===== src/rtl/sad_min_select_if.sv =====
// rtl/sad_min_select_if.sv - candidate SAD stream in, best motion vector result out
interface sad_min_select_if #(
  parameter int SAD_WIDTH = 16,
  parameter int MV_WIDTH  = 5
);
  logic                        sad_start;
  logic                        sad_valid;
  logic [SAD_WIDTH-1:0]        sad_in;
  logic                        busy;
  logic                        result_valid;
  logic [SAD_WIDTH-1:0]        best_sad;
  logic signed [MV_WIDTH-1:0]  best_mv_x;
  logic signed [MV_WIDTH-1:0]  best_mv_y;

  modport master (
    output sad_start, sad_valid, sad_in,
    input  busy, result_valid, best_sad, best_mv_x, best_mv_y
  );

  modport slave (
    input  sad_start, sad_valid, sad_in,
    output busy, result_valid, best_sad, best_mv_x, best_mv_y
  );
endinterface


===== src/rtl/sad_min_select.sv =====
// rtl/sad_min_select.sv - minimum-SAD tracker over a raster-ordered search window
module sad_min_select #(
  parameter int SAD_WIDTH = 16,
  parameter int GRID_W    = 16,
  parameter int GRID_H    = 16,
  parameter int MV_WIDTH  = 5
) (
  input  logic            clk,
  input  logic            rst_n,
  sad_min_select_if.slave bus
);

  localparam int CW = (GRID_W > 1) ? $clog2(GRID_W) : 1;
  localparam int RW = (GRID_H > 1) ? $clog2(GRID_H) : 1;

  localparam logic [1:0] ST_IDLE   = 2'd0;
  localparam logic [1:0] ST_SEARCH = 2'd1;
  localparam logic [1:0] ST_DONE   = 2'd2;

  localparam logic [CW-1:0]       COL_LAST = CW'(GRID_W - 1);
  localparam logic [RW-1:0]       ROW_LAST = RW'(GRID_H - 1);
  localparam logic [MV_WIDTH-1:0] HALF_W   = MV_WIDTH'(GRID_W / 2);
  localparam logic [MV_WIDTH-1:0] HALF_H   = MV_WIDTH'(GRID_H / 2);

  logic [1:0]           state_q,     state_d;
  logic [SAD_WIDTH-1:0] min_q,       min_d;
  logic [CW-1:0]        min_col_q,   min_col_d;
  logic [RW-1:0]        min_row_q,   min_row_d;
  logic [CW-1:0]        col_q,       col_d;
  logic [RW-1:0]        row_q,       row_d;
  logic [SAD_WIDTH-1:0] best_sad_q,  best_sad_d;
  logic [MV_WIDTH-1:0]  best_mv_x_q, best_mv_x_d;
  logic [MV_WIDTH-1:0]  best_mv_y_q, best_mv_y_d;

  // A start in the same cycle as a valid makes that candidate (0,0) of the new
  // block, so the search context is taken from the cleared values, not the regs.
  logic [CW-1:0]        cur_col, cur_min_col, new_col;
  logic [RW-1:0]        cur_row, cur_min_row, new_row;
  logic [SAD_WIDTH-1:0] cur_min, new_min;
  logic                 accept, first, take, col_last, last;

  always_comb begin
    cur_col     = bus.sad_start ? '0 : col_q;
    cur_row     = bus.sad_start ? '0 : row_q;
    cur_min     = bus.sad_start ? '1 : min_q;
    cur_min_col = bus.sad_start ? '0 : min_col_q;
    cur_min_row = bus.sad_start ? '0 : min_row_q;

    accept   = bus.sad_valid && (bus.sad_start || (state_q == ST_SEARCH));
    first    = (cur_col == '0) && (cur_row == '0);
    // Strict compare keeps the earliest candidate on ties; the first candidate
    // always loads so an all-ones SAD still yields position (0,0).
    take     = accept && (first || (bus.sad_in < cur_min));
    col_last = (cur_col == COL_LAST);
    last     = accept && col_last && (cur_row == ROW_LAST);

    new_min  = take ? bus.sad_in : cur_min;
    new_col  = take ? cur_col    : cur_min_col;
    new_row  = take ? cur_row    : cur_min_row;
  end

  always_comb begin
    state_d     = state_q;
    min_d       = min_q;
    min_col_d   = min_col_q;
    min_row_d   = min_row_q;
    col_d       = col_q;
    row_d       = row_q;
    best_sad_d  = best_sad_q;
    best_mv_x_d = best_mv_x_q;
    best_mv_y_d = best_mv_y_q;

    case (state_q)
      ST_IDLE:   state_d = ST_IDLE;
      ST_SEARCH: state_d = ST_SEARCH;
      ST_DONE:   state_d = ST_IDLE;
      default:   state_d = ST_IDLE;
    endcase

    if (bus.sad_start) begin
      state_d   = ST_SEARCH;
      min_d     = '1;
      min_col_d = '0;
      min_row_d = '0;
      col_d     = '0;
      row_d     = '0;
    end

    if (accept) begin
      min_d     = new_min;
      min_col_d = new_col;
      min_row_d = new_row;
      if (last) begin
        state_d     = ST_DONE;
        col_d       = '0;
        row_d       = '0;
        best_sad_d  = new_min;
        best_mv_x_d = MV_WIDTH'(new_col) - HALF_W;
        best_mv_y_d = MV_WIDTH'(new_row) - HALF_H;
      end else if (col_last) begin
        col_d = '0;
        row_d = cur_row + RW'(1);
      end else begin
        col_d = cur_col + CW'(1);
        row_d = cur_row;
      end
    end
  end

  always_ff @(posedge clk) begin
    if (!rst_n) begin
      state_q     <= ST_IDLE;
      min_q       <= '1;
      min_col_q   <= '0;
      min_row_q   <= '0;
      col_q       <= '0;
      row_q       <= '0;
      best_sad_q  <= '0;
      best_mv_x_q <= '0;
      best_mv_y_q <= '0;
    end else begin
      state_q     <= state_d;
      min_q       <= min_d;
      min_col_q   <= min_col_d;
      min_row_q   <= min_row_d;
      col_q       <= col_d;
      row_q       <= row_d;
      best_sad_q  <= best_sad_d;
      best_mv_x_q <= best_mv_x_d;
      best_mv_y_q <= best_mv_y_d;
    end
  end

  assign bus.busy         = (state_q == ST_SEARCH);
  assign bus.result_valid = (state_q == ST_DONE);
  assign bus.best_sad     = best_sad_q;
  assign bus.best_mv_x    = best_mv_x_q;
  assign bus.best_mv_y    = best_mv_y_q;

endmodule

===== src/flat_wrapper.sv =====
// flat-port wrapper written by rule: the top's interface ports become plain ports
module sad_min_select_flat 
#(
  parameter int SAD_WIDTH = 16,
  parameter int GRID_W    = 16,
  parameter int GRID_H    = 16,
  parameter int MV_WIDTH  = 5
)
  (clk, rst_n, bus_sad_start, bus_sad_valid, bus_sad_in, bus_busy, bus_result_valid, bus_best_sad, bus_best_mv_x, bus_best_mv_y);
  sad_min_select_if #(.SAD_WIDTH(SAD_WIDTH), .MV_WIDTH(MV_WIDTH)) bus_i ();
  input  logic clk;
  input  logic rst_n;
  input wire logic [$bits(bus_i.sad_start)-1:0] bus_sad_start;
  input wire logic [$bits(bus_i.sad_valid)-1:0] bus_sad_valid;
  input wire logic [$bits(bus_i.sad_in)-1:0] bus_sad_in;
  output wire logic [$bits(bus_i.busy)-1:0] bus_busy;
  output wire logic [$bits(bus_i.result_valid)-1:0] bus_result_valid;
  output wire logic [$bits(bus_i.best_sad)-1:0] bus_best_sad;
  output wire logic [$bits(bus_i.best_mv_x)-1:0] bus_best_mv_x;
  output wire logic [$bits(bus_i.best_mv_y)-1:0] bus_best_mv_y;
  assign bus_i.sad_start = bus_sad_start;
  assign bus_i.sad_valid = bus_sad_valid;
  assign bus_i.sad_in = bus_sad_in;
  assign bus_busy = bus_i.busy;
  assign bus_result_valid = bus_i.result_valid;
  assign bus_best_sad = bus_i.best_sad;
  assign bus_best_mv_x = bus_i.best_mv_x;
  assign bus_best_mv_y = bus_i.best_mv_y;
  sad_min_select #(.SAD_WIDTH(SAD_WIDTH), .GRID_W(GRID_W), .GRID_H(GRID_H), .MV_WIDTH(MV_WIDTH)) u_core (.clk(clk), .rst_n(rst_n), .bus(bus_i));
endmodule

===== config.mk =====
export PLATFORM = asap7
export DESIGN_NAME = sad_min_select_flat
export DESIGN_NICKNAME = d
export VERILOG_FILES = /design/src/rtl/sad_min_select_if.sv /design/src/rtl/sad_min_select.sv /design/src/flat_wrapper.sv
export SDC_FILE = /design/constraint.sdc
export NUM_CORES = 1
export LEC_CHECK = 0
export ABC_AREA = 1
export BUFFER_PORTS_ARGS = -buffer_cell BUFx2_ASAP7_75t_R
export CAP_MARGIN = 20
export CORE_UTILIZATION = 34
export CORNER = TC
export CTS_BUF_LIST = BUFx4_ASAP7_75t_R
export DETAILED_ROUTE_END_ITERATION = 7
export GPL_TIMING_DRIVEN = 1
export PLACE_DENSITY = 0.5
export SETUP_SLACK_MARGIN = 50.0
export SYNTH_ARGS = -nofsm -noshare
export SYNTH_HDL_FRONTEND = slang
export SYNTH_SLANG_ARGS = --single-unit

===== constraint.sdc =====
# times in ps, capacitances in fF
create_clock -name clk -period 370 [get_ports clk]
set_input_delay 55.5 -clock clk [delete_from_list [all_inputs] [get_ports clk]]
set_output_delay 55.5 -clock clk [all_outputs]
set_load 5 [all_outputs]

==> impl_results.md, run 1 <==
- Inst Count DP: slightly above 600
- Fin crit share: 88.9%
- Hold Path Origin: bus_sad_in[1]
- #FFs+latches synth: between 50 and 60
- RSZ-0062 raised after global routing: true
- Global-route wire length before repair: around 1700 microns
- Hold Crit Endpoint: u_core.min_q[1]$_SDFF_PN1_
- Most common cell in the netlist: INVx1
- Share of cells above drive strength 1: approximately two fifths
- Worst-path clk slew: 22 ps
- Largest net degree at the start of global routing: 49
- Site Rows: 46
- Diodes inserted: 0
- Final nets: around 580
- RR Endpoint: u_core.min_q[13]$_SDFF_PN1_
- Non-Filler Instances: approximately 650
- Final Max Slew Viols: 0
- F_max: between 3000 and 4000 MHz
- Antenna violation net count after detailed routing: 0
- CTS max path bufs: 2
- Clock Latency Late Sink: around 63 ps
- FF-to-FF Start: u_core.min_q[11]$_SDFF_PN1_
- Hold_ws: ~23 ps
- Pre-antenna DRT Iters: 2
- Internal Power: ~0.00028 W
- Reg2Reg Setup Slack: just over 40 ps
- Max-cap violations: 0
- Kind of critical path: reg -> reg
- Slowest cell on the critical path: DFFHQNx1
- Chip Width: approximately 15 microns
- Vias post-DR: 3641
- Register area share after synthesis: a little under a third
- Worst Hold Depth: 3
- Synth-to-layout area growth: 26.7%
- PD cells: 6060 mW/mm^2
- Combinational power share: around 22%
- CTS tree: done
- Static leakage: 65.2 nW
- GR Overflow Total: 0
- Fin crit period: around 330 ps
- Syn. warnings: 1
- Worst Path Max Fanout: 7
- Die area: between 200 and 250 sq um
- Core Area: ~150 sq um
- Async SR Flop Fraction: 0%
- WP data required: roughly 420 ps
- Synth Net Count: ~470
- Synth Instances: 446
- DR WL/cell: roughly 1.5 microns
- Distinct cells, synth: 27
- Post-synth top cells: INVx1 (74), NAND2x1 (64), DFFHQNx1 (58), NOR2x1 (57), OAI21x1 (45)
- Post-Syn Area: between 50 and 60 sq um
- Syn Area/Cell: 0.119 sq um
- Routed Wire Length: about 1000 microns
- Status: finished clean
- Worst slew margin: 66.0%
- Synth Flop Type: DFFHQNx1
- DR iter-0 viols: 26
- DP HPWL: around 740 microns
- CTS Root Cell: BUFx4
- Crit path DAT: between 300 and 400 ps
- Total CTS buffers: 9
- Hold_buf cts: 0
- Setup Skew: roughly 4.1 ps
- Max stage delay on crit path: between 50 and 60 ps
- CP Cell Sequence: BUFx3, NAND3x2, NAND2x1, NOR2x1, INVx2, NOR2x1, NAND2x1, INVx1, AOI21x1, OAI21x1, BUFx6f, BUFx12f, NAND2x2, OAI21x1, NAND2x1
- GPL Wtd Cong: ~0.53
- Crit-path most repeated cell: NAND2x1
- Top-Level Pins: 48
- # setup viols final: 0
- Number of fill cells: approximately 840
- Die H: about 15 microns
- Startpoint types: flop
- Psw: ~0.00013 W
- Tightest Pin Transition: roughly 110 ps
- Max VDD drop: approximately 1.5 mV
- Vias per cell: about 5.6
- Sink Count: between 50 and 60
- Total track usage: 6.23%
- Number of global-route vias before repair: about 3600
- R2R cell count: 15
- Buffers on Ports: between 40 and 50
- Hold WC Path Type: in -> reg
- Reg power frac: 47.1%
- Setup TNS: 0 ps
- Area share of the largest cell type after synthesis: a little under a third
- Top cells by area, synth: DFFHQNx1 (32%), NAND2x1 (11%), OAI21x1 (9.9%)
- Final hold vios: 0
- Yosys top cell by area: DFFHQNx1
- Crit. End Element: flop
- Starting Density: 34.3%
- Setup crit start: u_core.min_q[11]$_SDFF_PN1_
- Switching part of the total: around 31%
- H-Tree Level Count: 3
- Clock share of power: 31.5%
- DRC Markers: 0
critical path: cells and delay by family (launching register included):
kind / cells / cell delay (ps)
compound gates: 3 / 57
buf+inv: 5 / 98
flops: 1 / 57
simple gates: 7 / 99
power groups by stage:
stage / clock [W] / combinational [W] / sequential [W]
after floorplan: 0 / 0.0000625 / 0.000200
after global placement: 0 / 0.0000764 / 0.000200
after detailed placement: 0 / 0.0000768 / 0.000200
after CTS: 0.000132 / 0.0000814 / 0.000192
after global routing: 0.000139 / 0.0000922 / 0.000192
final: 0.000129 / 0.0000876 / 0.000192
worst max path at each step:
| stage | endpoint | slack, ps | cells after the start |
|---|---|---|---|
| 6_report | u_core.min_q[13]$_SDFF_PN1_ | 41 | 15 |
| 5_1_grt | u_core.min_q[13]$_SDFF_PN1_ | 30 | 15 |
| 4_1_cts | u_core.min_q[11]$_SDFF_PN1_ | 41 | 14 |
| 3_5_place_dp | u_core.bus.best_sad[12]$_SDFFE_PN0P_ | -26 | 13 |
| 3_3_place_gp | u_core.bus.best_sad[13]$_SDFFE_PN0P_ | -24 | 13 |
| 2_1_floorplan | u_core.bus.best_sad[15]$_SDFFE_PN0P_ | 26 | 14 |
layer usage:
layer	share of wire (%)	track usage (%)	wire, microns	vias up
M1	-	-	-	1582
M2	42	13.6	415	1929
M3	49	11.9	491	85
M4	4.9	2.15	49	45
M5	4.2	2.85	42	0
M6	0	0	0	0
M7	0	0	0	-
cells in the final DEF, fill, tap and decap left out, types with 7 or more instances in the layout:
master	n
DFFHQNx1	58
BUFx3	62
BUFx2	47
BUFx4	10
AND2x2	18
NAND3x1	11
INVx2	7
OR2x2	7
AND3x1	7
NAND2x2	9
AND2x4	7
OAI21x1	45
INVx1	73
NOR2x2	16
NOR2x1	44
AOI21x1	42
BUFx6f	9
NAND2x1	56
XOR2x2	12
sequential cells by signal, indices dropped and copies added, names as in the netlist:
signal	flops
u_core.state_q	2
u_core.bus.best_mv_x	4
u_core.bus.best_mv_y	4
u_core.row_q	4
u_core.bus.best_sad	16
u_core.min_col_q	4
u_core.min_q	16
u_core.col_q	4
u_core.min_row_q	4
per-stage QoR:
stage	power [W]	util [%]	setup WS, ps	cell area [sq um]
6_report	0.000408	43.5	41.1	67.4
5_1_grt	0.000423	43.5	30.4	67.4
4_1_cts	0.000406	42.1	41.5	65.3
3_5_place_dp	0.000277	40.6	-26.3	62.9
3_3_place_gp	0.000277	40.6	-24.2	62.9
2_1_floorplan	0.000263	-	26.1	54.4
what timing repair did:
item                                    in CTS  in global routing
cloned                                       1                  0
gates resized for setup                      5                 20
endpoints found under the setup margin      46                 47
setup buffers                                7                 11
pin swaps                                    1                 15
endpoints found under the hold margin        0                  0
kinds of logic (layout without fill, tap and decap cells):
family	Yosys count	in the layout	synth area share (%)
xor+xnor	13	13	3.92
buf+inv	101	217	11.8
simple gates	179	179	31.9
flops	58	58	31.8
compound gates	95	95	20.6
area by class of cell:
| cell class | count | area [sq um] | share of cell area (%) |
|---|---|---|---|
| clock buffer | 10 | 1.02 | 1.51 |
| sequential | 58 | 16.9 | 25.1 |
| clock inverter | 6 | 0.423 | 0.627 |
| inverter | 78 | 3.57 | 5.30 |
| multi-input combinational | 287 | 31.8 | 47.2 |
| timing repair buffer | 123 | 11.0 | 16.3 |
| tap | 92 | 2.68 | 3.98 |
No activity file was read; power rests on OpenSTA's default activity.
==> run 2, diff against run 1 <==
--- a/config.mk
+++ b/config.mk
@@ -5,7 +5,6 @@
 export SDC_FILE = /design/constraint.sdc
 export NUM_CORES = 1
 export LEC_CHECK = 0
-export ABC_AREA = 1
 export BUFFER_PORTS_ARGS = -buffer_cell BUFx2_ASAP7_75t_R
 export CAP_MARGIN = 20
 export CORE_UTILIZATION = 34
@@ -13,7 +12,7 @@
 export CTS_BUF_LIST = BUFx4_ASAP7_75t_R
 export DETAILED_ROUTE_END_ITERATION = 7
 export GPL_TIMING_DRIVEN = 1
-export PLACE_DENSITY = 0.5
+export PLACE_DENSITY = 0.51
 export SETUP_SLACK_MARGIN = 50.0
 export SYNTH_ARGS = -nofsm -noshare
 export SYNTH_HDL_FRONTEND = slang
==> impl_results.md, run 2 <==
- Synth Flop Type: DFFHQNx1 (unchanged)
- M3 WL post-DR: 430 microns (was 491 microns)
- Fin crit share: 92.7% (was 88.9%)
- M4 WL post-DR: 67 microns (was 49 microns)
- Status: finished clean (unchanged)
- PD cells: 6960 mW/mm^2 (was 6060 mW/mm^2)
- RR Endpoint: u_core.bus.best_sad[0]$_SDFFE_PN0P_ (was u_core.min_q[13]$_SDFF_PN1_)
- Chip Width: 13.4 microns (was 14.5 microns)
- Global-route wire length before repair: 1450 microns (was 1650 microns)
- Number of fill cells: 676 (was 844)
- Max-cap violations: 0 (unchanged)
- Synth Instances: 347 (was 446)
- Yosys top cell by area: DFFHQNx1 (unchanged)
- Pre-CTS setup slack: -6.83 ps (was -26.3 ps)
- Fin crit period: 343 ps (was 329 ps)
- Non-Filler Instances: 508 (was 654)
- Antenna violation net count after detailed routing: 0 (unchanged)
- Synth Net Count: 367 (was 466)
- Top-Level Pins: 48 (unchanged)
- Vias per cell: 6.60 (was 5.57)
- Worst-path clk slew: 20 ps (was 22 ps)
- Register area share after synthesis: 38.1% (was 31.8%)
- Setup Skew: 4.60 ps (was 4.07 ps)
- CTS tree: done (unchanged)
- CP Cell Sequence: BUFx6f, NOR2x1, OA211x2, OA33x2, AND3x1, AOI211x1, BUFx3, OAI21x1, BUFx6f, AO32x1, OAI22x1 (was BUFx3, NAND3x2, NAND2x1, NOR2x1, INVx2, NOR2x1, NAND2x1, INVx1, AOI21x1, OAI21x1, BUFx6f, BUFx12f, NAND2x2, OAI21x1, NAND2x1)
- Tot Pwr: 0.000375 W (was 0.000408 W)
- Routed Wire Length: 921 microns (was 999 microns)
- Total CTS buffers: 9 (unchanged)
- Final hold vios: 0 (unchanged)
- Core Area: 129 sq um (was 155 sq um)
- F_max: 2920 MHz (was 3040 MHz)
- Starting Density: 34.4% (was 34.3%)
- Top cells by area, synth: DFFHQNx1 (38%), NOR2x1 (5.5%), INVx1 (5.3%) (was DFFHQNx1 (32%), NAND2x1 (11%), OAI21x1 (9.9%))
- Commonest cells after routing, fill and taps aside: DFFHQNx1 (58), INVx1 (53), BUFx2 (47) (was INVx1 (73), BUFx3 (62), DFFHQNx1 (58))
- #FFs+latches synth: 58 (unchanged)
- Hold Crit Endpoint: u_core.min_q[2]$_SDFF_PN1_ (was u_core.min_q[1]$_SDFF_PN1_)
- RSZ-0062 raised after global routing: true (unchanged)
- DP HPWL: 665 microns (was 740 microns)
- Final Max Slew Viols: 0 (unchanged)
- Inst Count DP: 482 (was 619)
- Synth-to-layout area growth: 21.2% (was 26.7%)
- Post-Syn Area: 44.4 sq um (was 53.2 sq um)
- Hold_ws: 26.9 ps (was 22.7 ps)
- DR iter-0 viols: 75 (was 26)
- Reg2Reg Setup Slack: 27 ps (was 41 ps)
- Final nets: 439 (was 577)
- M2 wire length: 392 microns (was 415 microns)
- Max stage delay on crit path: 66 ps (was 57 ps)
- Crit path DAT: 391 ps (was 378 ps)
- CTS Root Cell: BUFx4 (unchanged)
- Tightest Pin Transition: 78.6 ps (was 109 ps)
- Max layer used: M5 (unchanged)
- Area share of the largest cell type after synthesis: 38.1% (was 31.8%)
- Crit-path most repeated cell: BUFx6f (was NAND2x1)
- Die area: 180 sq um (was 211 sq um)
- Syn. warnings: 1 (unchanged)
- Max VDD drop: 2.08 mV (was 1.46 mV)
- Diodes inserted: 0 (unchanged)
- Async SR Flop Fraction: 0% (unchanged)
- Kind of critical path: reg -> reg (unchanged)
- Most common cell after layout, fill and taps aside: DFFHQNx1 (was INVx1)
- Worst slew margin: 75.4% (was 66.0%)
- Hold_buf cts: 0 (unchanged)
- Worst Path Max Fanout: 17 (was 7)
- # setup viols final: 0 (unchanged)
- Slowest cell on the critical path: DFFHQNx1 (unchanged)
- Total track usage: 6.47% (was 6.23%)
- GR Overflow Total: 0 (unchanged)
- CTS max path bufs: 2 (unchanged)
- Hold Path Origin: rst_n (was bus_sad_in[1])
- Vias post-DR: 3355 (was 3641)
- Clock Latency Late Sink: 62 ps (was 63 ps)
- Largest net degree at the start of global routing: 22 (was 49)
- Most common cell in the netlist: DFFHQNx1 (was INVx1)
- R2R cell count: 11 (was 15)
- GPL Wtd Cong: 0.530 (was 0.525)
- H-Tree Level Count: 3 (unchanged)
- Static leakage: 50.5 nW (was 65.2 nW)
- DRC Markers: 0 (unchanged)
- Hold WC Path Type: in -> reg (unchanged)
- Post-synth top cells: DFFHQNx1 (58), INVx1 (54), NOR2x1 (28), NAND2x1 (27), BUFx2 (19) (was INVx1 (74), NAND2x1 (64), DFFHQNx1 (58), NOR2x1 (57), OAI21x1 (45))
- Share of cells above drive strength 1: 37.5% (was 39.3%)
- Sink Count: 58 (unchanged)
- Crit. End Element: flop (unchanged)
- Layout Utilization: 41.7% (was 43.5%)
- WP data required: 418 ps (was 419 ps)
- FF-to-FF Start: u_core.min_q[7]$_SDFF_PN1_ (was u_core.min_q[11]$_SDFF_PN1_)
- Buffers on Ports: 47 (unchanged)
- Startpoint types: flop (unchanged)
- Site Rows: 42 (was 46)
- Die H: 13.4 microns (was 14.5 microns)
- Syn Area/Cell: 0.128 sq um (was 0.119 sq um)
- PnR worst setup slack: 27.0 ps (was 41.1 ps)
- DR WL/cell: 1.81 microns (was 1.53 microns)
- Worst Hold Depth: 2 (was 3)
- Pre-antenna DRT Iters: 4 (was 2)
- Number of global-route vias before repair: 3120 (was 3648)
- Distinct cells, synth: 32 (was 27)
[run 2: changes by cell type after synthesis, moves of 18 or more]
cell and delta:
NOR2x1 -29, AOI21x1 -39, NAND2x1 -37, OAI21x1 -40, AO32x1 +18, INVx1 -20
[run 2: final cells by class]
class | instances | area, sq um | area share [%]
multi-input cells | 213 | 23.5 | 43.7
inverters | 54 | 2.41 | 4.47
repair buffers | 83 | 7.10 | 13.2
well taps | 84 | 2.45 | 4.55
flip-flops and latches | 58 | 16.9 | 31.4
clock buffers | 12 | 1.22 | 2.27
clock inverters | 4 | 0.248 | 0.460
[run 2: kinds of logic (layout without fill, tap and decap cells)]
group / count (synthesis) / in the layout / share of synthesized area [%]
DFF: 58 / 58 / 38.1
AOI/OAI and AO/OA: 94 / 94 / 26.6
buffers and inverters: 76 / 153 / 9.22
xor gates and xnor gates: 10 / 10 / 3.61
and+or+nand+nor: 109 / 109 / 22.5
[run 2: power by group]
part / switching [W] / total [W] / leakage (nW) / internal (W)
Combinational: 0.0000300 / 0.0000536 / 36.1 / 0.0000236
Clock: 0.0000671 / 0.000128 / 1.66 / 0.0000607
Sequential: 0.00000388 / 0.000193 / 12.7 / 0.000190
[run 2: layer usage]
metal	GRT usage [%]	up-vias
M1	-	1359
M2	14.2	1818
M3	12.0	147
M4	2.66	31
M5	2.92	0
M6	0	0
M7	0	-
[run 2: per-stage QoR]
stage | TNS (ps) | cell area, sq um
2_1_floorplan | 0 | 45.1
3_3_place_gp | -147 | 51.4
3_5_place_dp | -111 | 51.4
4_1_cts | 0 | 53.4
5_1_grt | 0 | 53.9
6_report | 0 | 53.9
[run 2: timing repair]
action                                  4_1_cts  5_1_grt
gates resized for setup                       1        3
endpoints found under the setup margin       50       50
gates cloned                                  0        1
pin swaps                                     3        8
setup buffers                                 6        3
[run 2: worst max path at each step]
stage                     slack, ps                  startpoint  cells past startpoint                                    to
final                            27  u_core.min_q[7]$_SDFF_PN1_                     11   u_core.bus.best_sad[0]$_SDFFE_PN0P_
after global routing             14  u_core.min_q[7]$_SDFF_PN1_                     11   u_core.bus.best_sad[1]$_SDFFE_PN0P_
after CTS                        26  u_core.min_q[5]$_SDFF_PN1_                      8  u_core.bus.best_sad[15]$_SDFFE_PN0P_
after detailed placement         -7               bus_sad_start                     10  u_core.bus.best_mv_x[3]$_SDFFE_PN0P_
after global placement           -9               bus_sad_start                     10  u_core.bus.best_mv_x[3]$_SDFFE_PN0P_
after floorplan                   8               bus_sad_start                     10  u_core.bus.best_mv_x[3]$_SDFFE_PN0P_
[run 2: worst max-delay path: cells and delay by family (launching register included)]
| family | cells | cell delay [ps] |
|---|---|---|
| DFF | 1 | 66 |
| AOI/OAI and AO/OA | 6 | 160 |
| buffers and inverters | 3 | 75 |
| and+or+nand+nor | 2 | 27 |
